$ cat src/rtl/addr_sel_reg.sv
// rtl/addr_sel_reg.sv - memory address source select register with alignment checking
// Latches one of N_SRC address sources and holds it for a request/ready handshake.
module addr_sel_reg #(
  parameter int WIDTH = 32,
  parameter int N_SRC = 5,
  parameter int SEL_W = 3
) (
  input  logic                   clk,
  input  logic                   reset,
  input  logic [SEL_W-1:0]       sel,
  input  logic [N_SRC*WIDTH-1:0] src_in,
  input  logic [1:0]             size,
  input  logic                   start,
  input  logic                   mem_ready,
  input  logic                   fault_clr,
  output logic [WIDTH-1:0]       addr_out,
  output logic                   mem_req,
  output logic                   busy,
  output logic                   done,
  output logic                   fault,
  output logic [1:0]             fault_cause,
  output logic [WIDTH-1:0]       fault_addr
);

  typedef enum logic [1:0] {
    ST_IDLE  = 2'b00,
    ST_REQ   = 2'b01,
    ST_FAULT = 2'b10
  } state_t;

  localparam logic [1:0] CAUSE_NONE  = 2'b00;
  localparam logic [1:0] CAUSE_SEL   = 2'b01;
  localparam logic [1:0] CAUSE_ALIGN = 2'b10;

  localparam logic [1:0] SZ_HALF = 2'b01;
  localparam logic [1:0] SZ_BYTE = 2'b10;

  localparam logic [SEL_W:0] N_SRC_L = (SEL_W+1)'(N_SRC);

  state_t             state_q, state_d;
  logic [WIDTH-1:0]   addr_d;
  logic               done_d;
  logic               fault_d;
  logic [1:0]         cause_d;
  logic [WIDTH-1:0]   faddr_d;

  logic [WIDTH-1:0]   mux_val;
  logic               sel_valid;
  logic               misaligned;
  logic               start_ok;

  // Out-of-range selects fall through to zero; sel_valid gates their use.
  always_comb begin
    mux_val = '0;
    for (int k = 0; k < N_SRC; k++) begin
      if (sel == SEL_W'(k)) begin
        mux_val = src_in[k*WIDTH +: WIDTH];
      end
    end
  end

  assign sel_valid = ({1'b0, sel} < N_SRC_L);

  // Size 11 is treated as a word access.
  always_comb begin
    case (size)
      SZ_HALF: misaligned = mux_val[0];
      SZ_BYTE: misaligned = 1'b0;
      default: misaligned = |mux_val[1:0];
    endcase
  end

  assign start_ok = start && !fault && !fault_clr;

  always_comb begin
    state_d = state_q;
    addr_d  = addr_out;
    done_d  = 1'b0;
    fault_d = fault;
    cause_d = fault_cause;
    faddr_d = fault_addr;

    case (state_q)
      ST_IDLE: begin
        if (start_ok) begin
          if (!sel_valid) begin
            state_d = ST_FAULT;
            fault_d = 1'b1;
            cause_d = CAUSE_SEL;
            faddr_d = '0;
          end else if (misaligned) begin
            state_d = ST_FAULT;
            fault_d = 1'b1;
            cause_d = CAUSE_ALIGN;
            faddr_d = mux_val;
          end else begin
            state_d = ST_REQ;
            addr_d  = mux_val;
          end
        end
      end
      ST_REQ: begin
        if (mem_ready) begin
          state_d = ST_IDLE;
          done_d  = 1'b1;
        end
      end
      ST_FAULT: begin
        state_d = ST_IDLE;
      end
      default: begin
        state_d = ST_IDLE;
      end
    endcase

    // Clearing the sticky fault never touches state or the latched address.
    if (fault_clr) begin
      fault_d = 1'b0;
      cause_d = CAUSE_NONE;
      faddr_d = '0;
    end
  end

  always_ff @(posedge clk) begin
    if (reset) begin
      state_q     <= ST_IDLE;
      addr_out    <= '0;
      done        <= 1'b0;
      fault       <= 1'b0;
      fault_cause <= CAUSE_NONE;
      fault_addr  <= '0;
    end else begin
      state_q     <= state_d;
      addr_out    <= addr_d;
      done        <= done_d;
      fault       <= fault_d;
      fault_cause <= cause_d;
      fault_addr  <= faddr_d;
    end
  end

  assign mem_req = (state_q == ST_REQ);
  assign busy    = (state_q != ST_IDLE);

endmodule

$ cat config.mk
export PLATFORM = ihp-sg13g2
export DESIGN_NAME = addr_sel_reg
export DESIGN_NICKNAME = d
export VERILOG_FILES = /design/src/rtl/addr_sel_reg.sv
export SDC_FILE = /design/constraint.sdc
export NUM_CORES = 1
export LEC_CHECK = 0
export BUFFER_PORTS_ARGS = -buffer_cell sg13g2_buf_2
export CAP_MARGIN = 0
export CORE_MARGIN = 35
export CORE_UTILIZATION = 30
export CTS_BUF_LIST = sg13g2_buf_4 sg13g2_buf_8
export DETAILED_ROUTE_END_ITERATION = 10
export SLEW_MARGIN = 30
export SYNTH_ARGS = -nofsm -noshare
export SYNTH_HDL_FRONTEND = slang
export SYNTH_SLANG_ARGS = --single-unit
export TNS_END_PERCENT = 10
$ cat constraint.sdc
create_clock -name clk -period 1.57 [get_ports clk]
set_clock_uncertainty 0.1 [all_clocks]
set_input_delay 0.2355 -clock clk [delete_from_list [all_inputs] [get_ports clk]]
set_output_delay 0.2355 -clock clk [all_outputs]
set_load 0.005 [all_outputs]
# Yosys cells after proc, flatten, opt, wreduce, memory -nomap -nowiden
# Cells that the tools add are included.
[totals]
ff_bits = 70
in_bits = 170
out_inout_bits = 70
[op_classes]
order_cmp = 1
n_eq_ne = 10
n_mux = 18
bitwise_logic = 2
n_reduce_logical = 13
[ops]
columns = ["cell", "n"]
rows = [
  ["32-bit two-way mux", 7],
  ["2-bit two-way mux", 6],
  ["3-bit by 2-bit equality test with 1-bit output, second input constant", 2],
  ["2-bit OR reduction", 3],
  ["2-bit by 1-bit equality test with 1-bit output, second input constant", 2],
  ["2-bit != test, second input constant", 2],
  ["2-bit case mux with 2 select lines", 1],
  ["4-bit AND reduction", 1],
  ["3-bit by 1-bit equality test with 1-bit output, second input constant", 1],
  ["3-bit equality test, second input constant", 1],
  ["3-bit logical NOT", 1],
  ["3-bit < comparator, second input constant", 1],
  ["1-bit two-way mux", 3],
  ["3-bit AND reduction", 1],
  ["2-bit equality test, second input constant", 1],
  ["1-bit logical AND", 2],
  ["1-bit logical NOT", 2],
  ["2-bit logical NOT", 1],
  ["2-bit by 1-bit != test with 1-bit output, second input constant", 1],
  ["1-bit NOT", 2],
  ["1-bit case mux with 2 select lines", 1],
  ["2-bit AND reduction", 1],
  ["2-bit nonzero test", 1],
]

# Depth between registers and ports, before layout
# Gate-level depths: netlist of run 1.
[logic_depth]
ltp_word = 12
ltp_mapped = 9

# Worst setup path after synthesis of run 1
# No wires, ideal clock.
[synth_path]
path_type = "input to register"
startpoint = "in sel[2]"
endpoint = "reg fault_addr[0]"
t_arrival_ns = 1.127
required_time_ns = 1.353
slack_ns = 0.227
cell_stages = 8
n_path_buf = 3
cell_sequence = "buf_8 > mux2_1 > a22oi_1 > and3_1 > a21o_1 > buf_4 > buf_4 > a21o_1"
[synth_via]
elab_chain_cells = 10
elab_cells_between_ends = 17
[synth_rtl]
columns = ["element", "line_no", "text"]
rows = [
  ["from (decl)", "10", "input logic [SEL_W-1:0] sel,"],
  ["3-bit logical NOT", "56", "if (sel == SEL_W'(k)) begin"],
  ["32-bit two-way mux (5 in a row)", "56", ""],
  ["2-bit OR reduction", "69", "default: misaligned = |mux_val[1:0];"],
  ["1-bit case mux with 2 select lines", "66", "case (size)"],
  ["2-bit by 1-bit != test with 1-bit output (no source line)", "-", ""],
  ["3-bit AND reduction (no source line)", "-", ""],
  ["to (signal assigned)", "138", "fault_addr <= faddr_d;"],
  ["to (decl)", "22", "output logic [WIDTH-1:0] fault_addr"],
]
# Several ways; a longest one is shown, not always the timed one. The select of a mux whose other input is x is not followed.
# A chain may end at the register's enable or synchronous reset.

# Worst setup path in the final report of run 1
[layout_path]
startpoint = "in sel[2]"
endpoint = "reg addr_out[11]"
[layout_via]
elab_chain_cells = 10
elab_cells_between_ends = 15
[layout_rtl]
columns = ["element", "line_no", "text"]
rows = [
  ["3-bit logical NOT", "56", ""],
  ["32-bit two-way mux (5 in a row)", "56", ""],
  ["2-bit OR reduction", "69", ""],
  ["1-bit case mux with 2 select lines", "66", ""],
  ["1-bit NOT (no source line)", "-", ""],
  ["4-bit AND reduction (no source line)", "-", ""],
  ["to (signal assigned)", "134", "addr_out <= addr_d;"],
  ["to (decl)", "16", "output logic [WIDTH-1:0] addr_out,"],
]
# Several ways; a longest one is shown, not always the timed one.

==> results of run 1 <==
-- routing by layer --
| layer | vias to the layer above | GRT usage, % | share of wire, % |
|---|---|---|---|
| Metal1 | 3139 | - | - |
| Metal2 | 2783 | 15.83 | 45 |
| Metal3 | 158 | 13.56 | 52 |
| Metal4 | 2 | 0.3199 | 3.2 |
| Metal5 | - | 0 | 0.034 |
-- state kept, by name, indices dropped and copies added (netlist names) --
register and cells:
addr_out 32, done 1, fault 1, fault_addr 32, fault_cause 2, state_q 2
-- cell usage in the layout, fill, tap and decap left out, types with 13 or more instances in the layout --
| master | instances |
|---|---|
| buf_2 | 271 |
| nand2_1 | 43 |
| o21ai_1 | 18 |
| nand3_1 | 29 |
| mux2_1 | 54 |
| dfrbpq_1 | 70 |
| a221oi_1 | 34 |
| inv_1 | 49 |
| a21o_1 | 21 |
| buf_8 | 47 |
| a22oi_1 | 71 |
| nand4_1 | 31 |
| nor2b_1 | 45 |
| a21oi_1 | 40 |
| nand3b_1 | 13 |
| nor2_1 | 39 |
| tiehi | 70 |
| buf_1 | 74 |
-- kinds of logic after synthesis --
group,Yosys count
other,1
multiplexers,54
AND/OR/NAND/NOR,221
flip-flops,70
AO/OA/AOI/OAI,184
buffers and inverters,110
-- path summary, 6_finish.rpt --
path	from	to	slack [ns]	cells past startpoint
worst max register to register	state_q[0]$_SDFFE_PP0P_	fault_addr[15]$_SDFFE_PP0P_	0.13	7
worst min-delay path	mem_ready	done$_SDFF_PP0_	0.09	3
worst min register to register	fault_cause[0]$_SDFFE_PP0P_	fault_cause[0]$_SDFFE_PP0P_	0.19	2
worst max-delay path	sel[2]	addr_out[11]$_SDFFE_PP0P_	0.11	10
-- per-stage QoR --
step,area [µm²],hold slack (ns),TNS [ns],util [%]
6_report,13470,0.09356,0,43.75
5_1_grt,13470,0.06389,0,43.75
4_1_cts,13470,0.06796,0,43.75
3_5_place_dp,13020,0.1897,-0.7671,42.27
3_3_place_gp,13000,0.1860,-0.1290,42.22
2_1_floorplan,9918,0.1798,0,-
-- where the power goes --
| group | internal (mW) | switching (mW) |
|---|---|---|
| registers | 2.51 | 0.0224 |
| logic | 0.477 | 0.470 |
| clock network | 0.806 | 0.529 |
| total | 3.79 | 1.02 |
-- area by class of cell --
class	count	area (µm²)	area share, %
clock inverters	10	54.43	0.4040
multi-input cells	459	5028	37.31
clock buffers	17	401.0	2.976
flip-flops and latches	70	3429	25.45
tie cells	70	508.0	3.771
repair buffers	384	3834	28.45
inverters	40	219.5	1.629
-- worst max-delay path, stage by stage --
cell      delay, ns
buf_2          0.09
mux2_1         0.18
a22oi_1        0.12
a21o_1         0.14
buf_2          0.09
buf_1          0.11
buf_4          0.11
buf_1          0.16
a21oi_1        0.10
nand3b_1       0.12
==> key figures, run 1 <==
Logic synthesis
  – Post-Syn Area: 9417 µm²
  – Ys Warns: 1
  – Synth area leader: dfrbpq_1
  – Average size of a mapped cell: about 15 µm²
  – Most common cell in the synthesized netlist: a22oi_1
  – Seq/Total Area, Yosys: around 36%
  – Compound-Gate Fraction of Synth Area: 21.85%
  – Ys flop type: dfrbpq_1
  – Post-synthesis mux area share: a little over a tenth
  – Top cells by count, synth: a22oi_1, dfrbpq_1, mux2_1
  – Post-synthesis register bit count: 70
  – Simple-gate share of the synthesized area: a little over a fifth
  – Largest family of logic cells by synthesized area: compound AO/OA/AOI/OAI gates
  – Synth unique cells: 30
  – Cell count after synthesis: 640
  – Ranking of synthesized cells by area: dfrbpq_1, mux2_1, a22oi_1
  – Top cell type's share of synthesized area: between 30% and 40%
  – Xor/xnor share of the synthesized area: 0%

Final layout
  – Synth-to-Final Area Change: 43.08%
  – Post-Layout Cell Count: 1,050
  – Number of antenna diodes: 0
  – Nets: 1,212
  – Fillers: slightly below 2k
  – Share of layout cells above drive strength 1: around a third

Timing
  – Unrepaired setup endpoints after global routing: false
  – Max-slew violation count: 0
  – Least-Margin Pin Slew: around 0.27 ns
  – Slack of the critical path: between 0.1 and 0.15 ns
  – Fin. Hold Viols: 0
  – Minimum clock period: 1.463 ns
  – Fin crit share: around 93%
  – Final setup fails: 0
  – Relative slew slack: between 80% and 90%
  – Fmax: roughly 0.68 GHz
  – Max-fanout violation count: 1

Route
  – Wire length on Metal4: between 1 and 1.5 mm
  – Vias: approximately 6k
  – Drt pass-1 iters: 4
  – Metal3 Routed Length: 17.98 mm
  – Wire per inst: roughly 33 µm
  – Drt via density: roughly 5.8
  – Final wirelength: 34.91 mm
  – Residual DRC count: 0
  – Initial DRC count: 270
  – Metal2 Wirelength: roughly 16 mm
  – Post-detailed-route count of antenna-violating nets: 0

Die
  – I/O Pins: 240
  – Tap cells: 0
  – Die height: 247.2 µm
  – Die footprint: between 60,000 and 70,000 µm²
  – # rows: 46
  – Initial Util: between 30% and 40%
  – Core area: 30,800 µm²
  – Die Wd: between 200 and 250 µm

Critical path
  – Worst EP required: approximately 1.6 ns
  – WP data arrival: around 1.5 ns
  – Kind of critical path: in2reg
  – CP max FO: 8
  – CP endpoint kind: register
  – Startpoint types: input pin

CTS
  – Worst-skew pair later-pin latency: about 0.23 ns
  – Max clock buf depth: 2
  – Root buf cell: buf_8
  – CTS resizes: 0
  – H-tree depth: 4
  – CTS sink count: 70
  – Hold-fix buffers at CTS: 0
  – CTS tree: done
  – Num CTS Buffers: 17
  – Reg clk slew, reported paths: 0.03 ns
  – Post-CTS Setup Repair Bufs: 0

Place
  – RD Place Congestion: 0.6173
  – Port bufs: ~240
  – Placed insts: between 1k and 1.5k
  – DP Wirelength: 30.46 mm
  – Pre-CTS WS: -0.1476 ns

Global route
  – Vias in the first global route: 6,358
  – Initial antenna violation count: 0
  – Gr ovfl total: 0
  – Global-route wire length before repair: roughly 49 mm
  – Largest net degree at the start of global routing: 17
  – All-layer global routing usage: under 10%

Pwr
  – Design Power: between 4 and 5 mW
  – PwrDens: about 360 nW/µm²
  – Peak VDD IR: around 15 mV
  – Leak pwr: between 1000 and 1500 nW

Run status
  – Violated checks: fanout limit
  – Outcome: complete, but fails checks

Hold path
  – Hold Crit Class: in2reg

Flow run
  – Max-cap viol count: 0
Note: power is estimated with default switching activity, not from simulation.
==> run 2: changes to the inputs <==
==> constraint.sdc (replaced) <==
create_clock -name clk -period 1.4 [get_ports clk]
set_clock_uncertainty 0.1 [all_clocks]
set_input_delay 0.21 -clock clk [delete_from_list [all_inputs] [get_ports clk]]
set_output_delay 0.21 -clock clk [all_outputs]
set_load 0.005 [all_outputs]
==> key figures, run 2 (synthesis gave the netlist of run 1 again) <==
Die
  – Core area: 30,800 µm² (unchanged)
  – # rows: 46 (unchanged)
  – Initial Util: 30.58% (unchanged)
  – I/O Pins: 240 (unchanged)
  – Die footprint: 61,090 µm² (unchanged)
  – Die Wd: 247.2 µm (unchanged)
  – Die height: 247.2 µm (unchanged)
  – Tap cells: 0 (unchanged)

Route
  – Drt via density: 5.747 (was 5.792)
  – Final wirelength: 34.75 mm (was 34.91 mm)
  – Residual DRC count: 0 (unchanged)
  – Wire per inst: 32.94 µm (was 33.25 µm)
  – Vias: 6,063 (was 6,082)
  – Initial DRC count: 294 (was 270)
  – Drt pass-1 iters: 4 (unchanged)
  – Metal2 Wirelength: 16.01 mm (was 15.80 mm)
  – Post-detailed-route count of antenna-violating nets: 0 (unchanged)
  – Wire length on Metal4: 1.046 mm (was 1.119 mm)
  – Metal3 Routed Length: 17.69 mm (was 17.98 mm)
  – DR top layer: Metal4 (was Metal5)

Global route
  – Initial antenna violation count: 0 (unchanged)
  – Largest net degree at the start of global routing: 17 (unchanged)
  – All-layer global routing usage: 7.323% (was 7.381%)
  – Vias in the first global route: 6,320 (was 6,358)
  – Gr ovfl total: 0 (unchanged)
  – Global-route wire length before repair: 48.69 mm (was 48.91 mm)

Final layout
  – Leading registers by flop count: addr_out (32), fault_addr (32) (unchanged)
  – Number of antenna diodes: 0 (unchanged)
  – Most common cell after layout, fill and taps aside: buf_2 (unchanged)
  – Commonest cells after routing, fill and taps aside: buf_2, a22oi_1, dfrbpq_1, tiehi, buf_1 (was buf_2, buf_1, a22oi_1)
  – Synth-to-Final Area Change: 44.82% (was 43.08%)
  – Share of layout cells above drive strength 1: 32.70% (was 31.71%)
  – Register area: 3429 µm² (unchanged)
  – Post-Layout Cell Count: 1,055 (was 1,050)
  – Fillers: 1,977 (was 1,934)
  – Area occupied by multi-input gates: 5039 µm² (was 5028 µm²)
  – Nets: 1,217 (was 1,212)

CTS
  – H-tree depth: 4 (unchanged)
  – CTS tree: done (unchanged)
  – Worst-skew pair later-pin latency: 0.23 ns (about the same)
  – Hold-fix buffers at CTS: 0 (unchanged)
  – CTS sink count: 70 (unchanged)
  – Root buf cell: buf_8 (unchanged)
  – Num CTS Buffers: 17 (unchanged)
  – Reg clk slew, reported paths: 0.03 ns (about the same)
  – Max clock buf depth: 2 (unchanged)

Critical path
  – Ordered list of cells on the worst path: buf_2, o21ai_1, buf_2, nand4_1, buf_4, buf_1, buf_1, a22oi_1, nand3b_1 (was buf_2, mux2_1, a22oi_1, a21o_1, buf_2, buf_1, buf_4, buf_1, a21oi_1, nand3b_1)
  – R2R Setup Slk: 0.07 ns (was 0.13 ns)
  – Critical path's largest stage delay: 0.20 ns (was 0.18 ns)
  – Kind of critical path: in2reg (unchanged)
  – CP endpoint kind: register (unchanged)
  – Worst EP required: 1.40 ns (was 1.57 ns)
  – Startpoint types: input pin (unchanged)
  – Slowest stage cell, crit path: buf_1 (was mux2_1)
  – WP data arrival: 1.33 ns (was 1.46 ns)
  – Buf+Inv Stages, Crit Path: 5 (unchanged)
  – Cell family with most CP delay: buffers and inverters (unchanged)
  – CP max FO: 8 (unchanged)

Flow run
  – Max-cap viol count: 0 (unchanged)

Timing
  – Relative slew slack: 89.17% (was 89.29%)
  – Setup tns final: 0 ns (unchanged)
  – Max-fanout violation count: 1 (unchanged)
  – Minimum clock period: between 1 and 1.5 ns
  – Final setup fails: 0 (unchanged)
  – Fin crit share: a little over nine tenths
  – Fin. Hold Viols: 0 (unchanged)
  – Unrepaired setup endpoints after global routing: true (was false)
  – Least-Margin Pin Slew: 0.2715 ns (was 0.2686 ns)
  – Fmax: roughly 0.75 GHz
  – WHS: 0.05986 ns (was 0.09356 ns)
  – Max-slew violation count: 0 (unchanged)

Run status
  – Outcome: complete, but fails checks (unchanged)
  – Violated checks: fanout limit (unchanged)

Pwr
  – Peak VDD IR: 7.509 mV (was 15.36 mV)
  – PwrDens: 396.8 nW/µm² (was 357.4 nW/µm²)
  – Leak pwr: 1146 nW (was 1160 nW)

Hold path
  – Hold Crit Class: in2reg (unchanged)

Place
  – DP Wirelength: 30.32 mm (was 30.46 mm)
  – Placed insts: 1,028 (was 1,023)
  – Port bufs: 239 (unchanged)
  – RD Place Congestion: 0.6175 (was 0.6173)
run 2: cell types whose count changed in the layout (fill, tap and decap cells not counted), sizes merged:
| cell | change |
|---|---|
| buf | +5 |
run 2: routing by layer:
layer   vias to the layer above  GRT usage [%]
Metal4                        0        0.02086
Metal3                      170          13.29
Metal2                     2754          16.22
Metal1                     3139              -
Metal5                        -              0
run 2: cell type report:
cell class / count / area share [%]
Multi-Input combinational cell: 459 / 36.95
Sequential cell: 70 / 25.15
Inverter: 40 / 1.610
Clock inverter: 10 / 0.3991
Timing Repair Buffer: 389 / 29.23
Clock buffer: 17 / 2.940
Tie cell: 70 / 3.725
run 2: worst min-delay path: stages:
cell    delay [ns]
buf_2         0.06
inv_1         0.04
nor3_1        0.04
run 2: worst paths after layout:
check	cells after the start	start	to
worst max-delay path	9	sel[1]	addr_out[13]$_SDFFE_PP0P_
worst min-delay path	3	mem_ready	done$_SDFF_PP0_
worst max register to register	7	fault$_SDFFE_PP0P_	addr_out[13]$_SDFFE_PP0P_
worst min register to register	2	fault_cause[0]$_SDFFE_PP0P_	fault_cause[0]$_SDFFE_PP0P_
run 2: power breakdown:
group / total, mW / internal, mW / switching, mW
registers: 2.84 / 2.82 / 0.0255
logic: 1.08 / 0.551 / 0.532
clock network: 1.49 / 0.904 / 0.581
run 2: through the flow:
step           setup WS [ns]  area [µm²]  power, mW  util (%)
5_1_grt            -0.007191       13640      5.608     44.28
6_report             0.06395       13640      5.411     44.28
4_1_cts             0.008330       13620      5.429     44.22
3_5_place_dp         -0.2424       13160      3.943     42.73
2_1_floorplan        0.08231        9918      3.384         -
3_3_place_gp         -0.1268       13150      3.931     42.71
run 2: what timing repair did:
item / in CTS / in global routing
endpoints found under the setup margin: 5 / 39
endpoints found under the hold margin: 0 / 0
setup buffers: 0 / 0
pin swaps: 0 / 2
gates resized for setup: 1 / 6
==> run 3: changes to the inputs <==
--- a/config.mk
+++ b/config.mk
@@ -5,12 +5,14 @@
 export SDC_FILE = /design/constraint.sdc
 export NUM_CORES = 1
 export LEC_CHECK = 0
-export BUFFER_PORTS_ARGS = -buffer_cell sg13g2_buf_2
 export CAP_MARGIN = 0
 export CORE_MARGIN = 35
 export CORE_UTILIZATION = 30
 export CTS_BUF_LIST = sg13g2_buf_4 sg13g2_buf_8
 export DETAILED_ROUTE_END_ITERATION = 10
+export DONT_BUFFER_PORTS = 1
+export HOLD_SLACK_MARGIN = 0.12
+export SKIP_CTS_REPAIR_TIMING = 1
 export SLEW_MARGIN = 30
 export SYNTH_ARGS = -nofsm -noshare
 export SYNTH_HDL_FRONTEND = slang
==> key figures, run 3 (synthesis gave the netlist of run 1 again) <==
Die
  – Die Wd: 247.2 µm (unchanged)
  – # rows: 46 (unchanged)
  – Core area: 30,800 µm² (unchanged)
  – Die footprint: 61,090 µm² (unchanged)
  – Initial Util: 30.58% (unchanged)
  – Tap cells: 0 (unchanged)
  – I/O Pins: 240 (unchanged)
  – Die height: 247.2 µm (unchanged)

Timing
  – Fin crit share: 93.29% (was 95.43%)
  – Least-Margin Pin Slew: 0.2950 ns (was 0.2715 ns)
  – Final setup fails: 0 (unchanged)
  – Fmax: 0.7657 GHz (was 0.7485 GHz)
  – Minimum clock period: 1.306 ns (was 1.336 ns)
  – Unrepaired setup endpoints after global routing: false (was true)
  – Max-slew violation count: 0 (unchanged)
  – Relative slew slack: 88.23% (was 89.17%)
  – Max-fanout violation count: 1 (unchanged)
  – WHS: 0.07762 ns (was 0.05986 ns)
  – Fin. Hold Viols: 0 (unchanged)

Critical path
  – Reg2Reg Launch Point: fault$_SDFFE_PP0P_ (unchanged)
  – CP endpoint kind: register (unchanged)
  – Startpoint types: register (was input pin)
  – CP max FO: 7 (was 8)
  – Worst EP required: 1.38 ns (was 1.40 ns)
  – Kind of critical path: reg2reg (was in2reg)
  – Critical Path End: fault_addr[26]$_SDFFE_PP0P_ (was addr_out[13]$_SDFFE_PP0P_)
  – Critical Path Start: fault$_SDFFE_PP0P_ (was sel[1])
  – Reg-to-reg endpoint: fault_addr[26]$_SDFFE_PP0P_ (was addr_out[13]$_SDFFE_PP0P_)
  – Reg2Reg Depth: 7 (unchanged)
  – R2R Setup Slk: 0.09 ns (was 0.07 ns)
  – WP data arrival: 1.29 ns (was 1.33 ns)

Global route
  – Global-route wire length before repair: 44.18 mm (was 48.69 mm)
  – GRT Max-Usage Layer: Metal2 (unchanged)
  – Metal4 GRT Util: 0.09735% (was 0.02086%)
  – All-layer global routing usage: 6.748% (was 7.323%)
  – Vias in the first global route: 5,286 (was 6,320)
  – GR Util Metal2: 14.73% (was 16.22%)
  – GR Util Metal3: 12.36% (was 13.29%)
  – Largest net degree at the start of global routing: 58 (was 17)
  – Gr ovfl total: 0 (unchanged)
  – Initial antenna violation count: 0 (unchanged)

Final layout
  – Most common cell after layout, fill and taps aside: a22oi_1 (was buf_2)
  – Leading registers by flop count: addr_out (32), fault_addr (32) (unchanged)
  – Synth-to-Final Area Change: 17.63% (was 44.82%)
  – Share of layout cells above drive strength 1: 11.00% (was 32.70%)
  – Number of antenna diodes: 0 (unchanged)
  – Nets: 944 (was 1,217)
  – Commonest cells after routing, fill and taps aside: a22oi_1, dfrbpq_1, tiehi (was buf_2, a22oi_1, dfrbpq_1, tiehi, buf_1)
  – Fillers: 2,035 (was 1,977)

CTS
  – H-tree depth: 4 (unchanged)
  – Max clock buf depth: 2 (unchanged)
  – Reg clk slew, reported paths: 0.03 ns (about the same)
  – CTS tree: done (unchanged)
  – CTS sink count: 70 (unchanged)
  – Num CTS Buffers: 17 (unchanged)
  – Root buf cell: buf_8 (unchanged)
  – Worst-skew pair later-pin latency: 0.23 ns (about the same)

Run status
  – Outcome: complete, but fails checks (unchanged)
  – Violated checks: fanout limit (unchanged)

Route
  – Drt pass-1 iters: 4 (unchanged)
  – Wire per inst: 41.13 µm (was 32.94 µm)
  – Drt via density: 6.558 (was 5.747)
  – Residual DRC count: 0 (unchanged)
  – Final wirelength: 32.16 mm (was 34.75 mm)
  – Post-detailed-route count of antenna-violating nets: 0 (unchanged)
  – Initial DRC count: 346 (was 294)
  – Vias: 5,128 (was 6,063)

Flow run
  – Max-cap viol count: 0 (unchanged)

Pwr
  – PwrDens: 461.7 nW/µm² (was 396.8 nW/µm²)
  – Leak pwr: 1278 nW (was 1146 nW)
  – Design Power: 5.114 mW (was 5.411 mW)
  – Peak VDD IR: 6.541 mV (was 7.509 mV)

Place
  – Port bufs: 0 (was 239)
  – DP Wirelength: 27.51 mm (was 30.32 mm)
  – RD Place Congestion: 0.6300 (was 0.6175)

Hold path
  – Hold Crit Class: in2reg (unchanged)
-- run 3: cell types whose count changed in the layout (fill, tap and decap cells not counted) --
cell / previous run / this run
buf_4: 10 / 7
buf_1: 70 / 49
buf_2: 274 / 28
buf_16: 1 / 0
buf_8: 51 / 45
nand2_2: 2 / 1
nor2_2: 3 / 1
dlygate4sd3_1: 0 / 4
nor2_1: 37 / 39
nand2_1: 42 / 43
-- run 3: power breakdown --
group | internal, mW | switching, mW
logic | 0.357 | 0.399
registers | 2.82 | 0.0522
clock network | 0.904 | 0.585
-- run 3: metrics by stage --
| stage | utilization [%] | area (µm²) | std cells | setup slack [ns] | TNS [ns] |
|---|---|---|---|---|---|
| 6_report | 35.97 | 11080 | 782 | 0.09395 | 0 |
| 5_1_grt | 35.97 | 11080 | 782 | 0.01710 | 0 |
| 4_1_cts | 35.75 | 11010 | 778 | 0.09885 | 0 |
| 3_5_place_dp | 34.28 | 10560 | 751 | -0.09926 | -2.536 |
| 3_3_place_gp | 34.28 | 10560 | 751 | -0.05991 | -0.7053 |
| 2_1_floorplan | - | 9918 | 709 | 0.08231 | 0 |
-- run 3: how the worst min path moves through the flow --
stage                                              to  depth (start not counted)                         from
final                     fault_cause[0]$_SDFFE_PP0P_                          3                        reset
after global placement                done$_SDFF_PP0_                          2      state_q[0]$_SDFFE_PP0P_
after floorplan           fault_cause[0]$_SDFFE_PP0P_                          2  fault_cause[0]$_SDFFE_PP0P_
after detailed placement              done$_SDFF_PP0_                          2      state_q[0]$_SDFFE_PP0P_
after CTS                             done$_SDFF_PP0_                          2                    mem_ready
after global routing          state_q[0]$_SDFFE_PP0P_                          3                        start
-- run 3: cell type report --
class                   instances  area, µm²  share of cell area, %
clock inverters                10      54.43                 0.4914
tie cells                      70      508.0                  4.586
clock buffers                  17      401.0                  3.620
inverters                      40      219.5                  1.982
multi-input cells             459       5028                  45.39
flip-flops and latches         70       3429                  30.96
repair buffers                116       1437                  12.97
-- run 3: critical path, cell delays in order, from the launching register on --
cell      delay, ns
dfrbpq_1       0.17
nor2_1         0.09
and3_1         0.17
nand2_1        0.12
a21o_1         0.15
buf_8          0.09
buf_2          0.11
a221oi_1       0.16
-- run 3: routing by layer --
layer / up-vias / share of wire [%] / wire, µm
Metal2: 2401 / 46 / 14690
Metal1: 2600 / - / -
Metal4: 2 / 2.6 / 831
Metal3: 125 / 52 / 16630
Metal5: - / 0.012 / 4
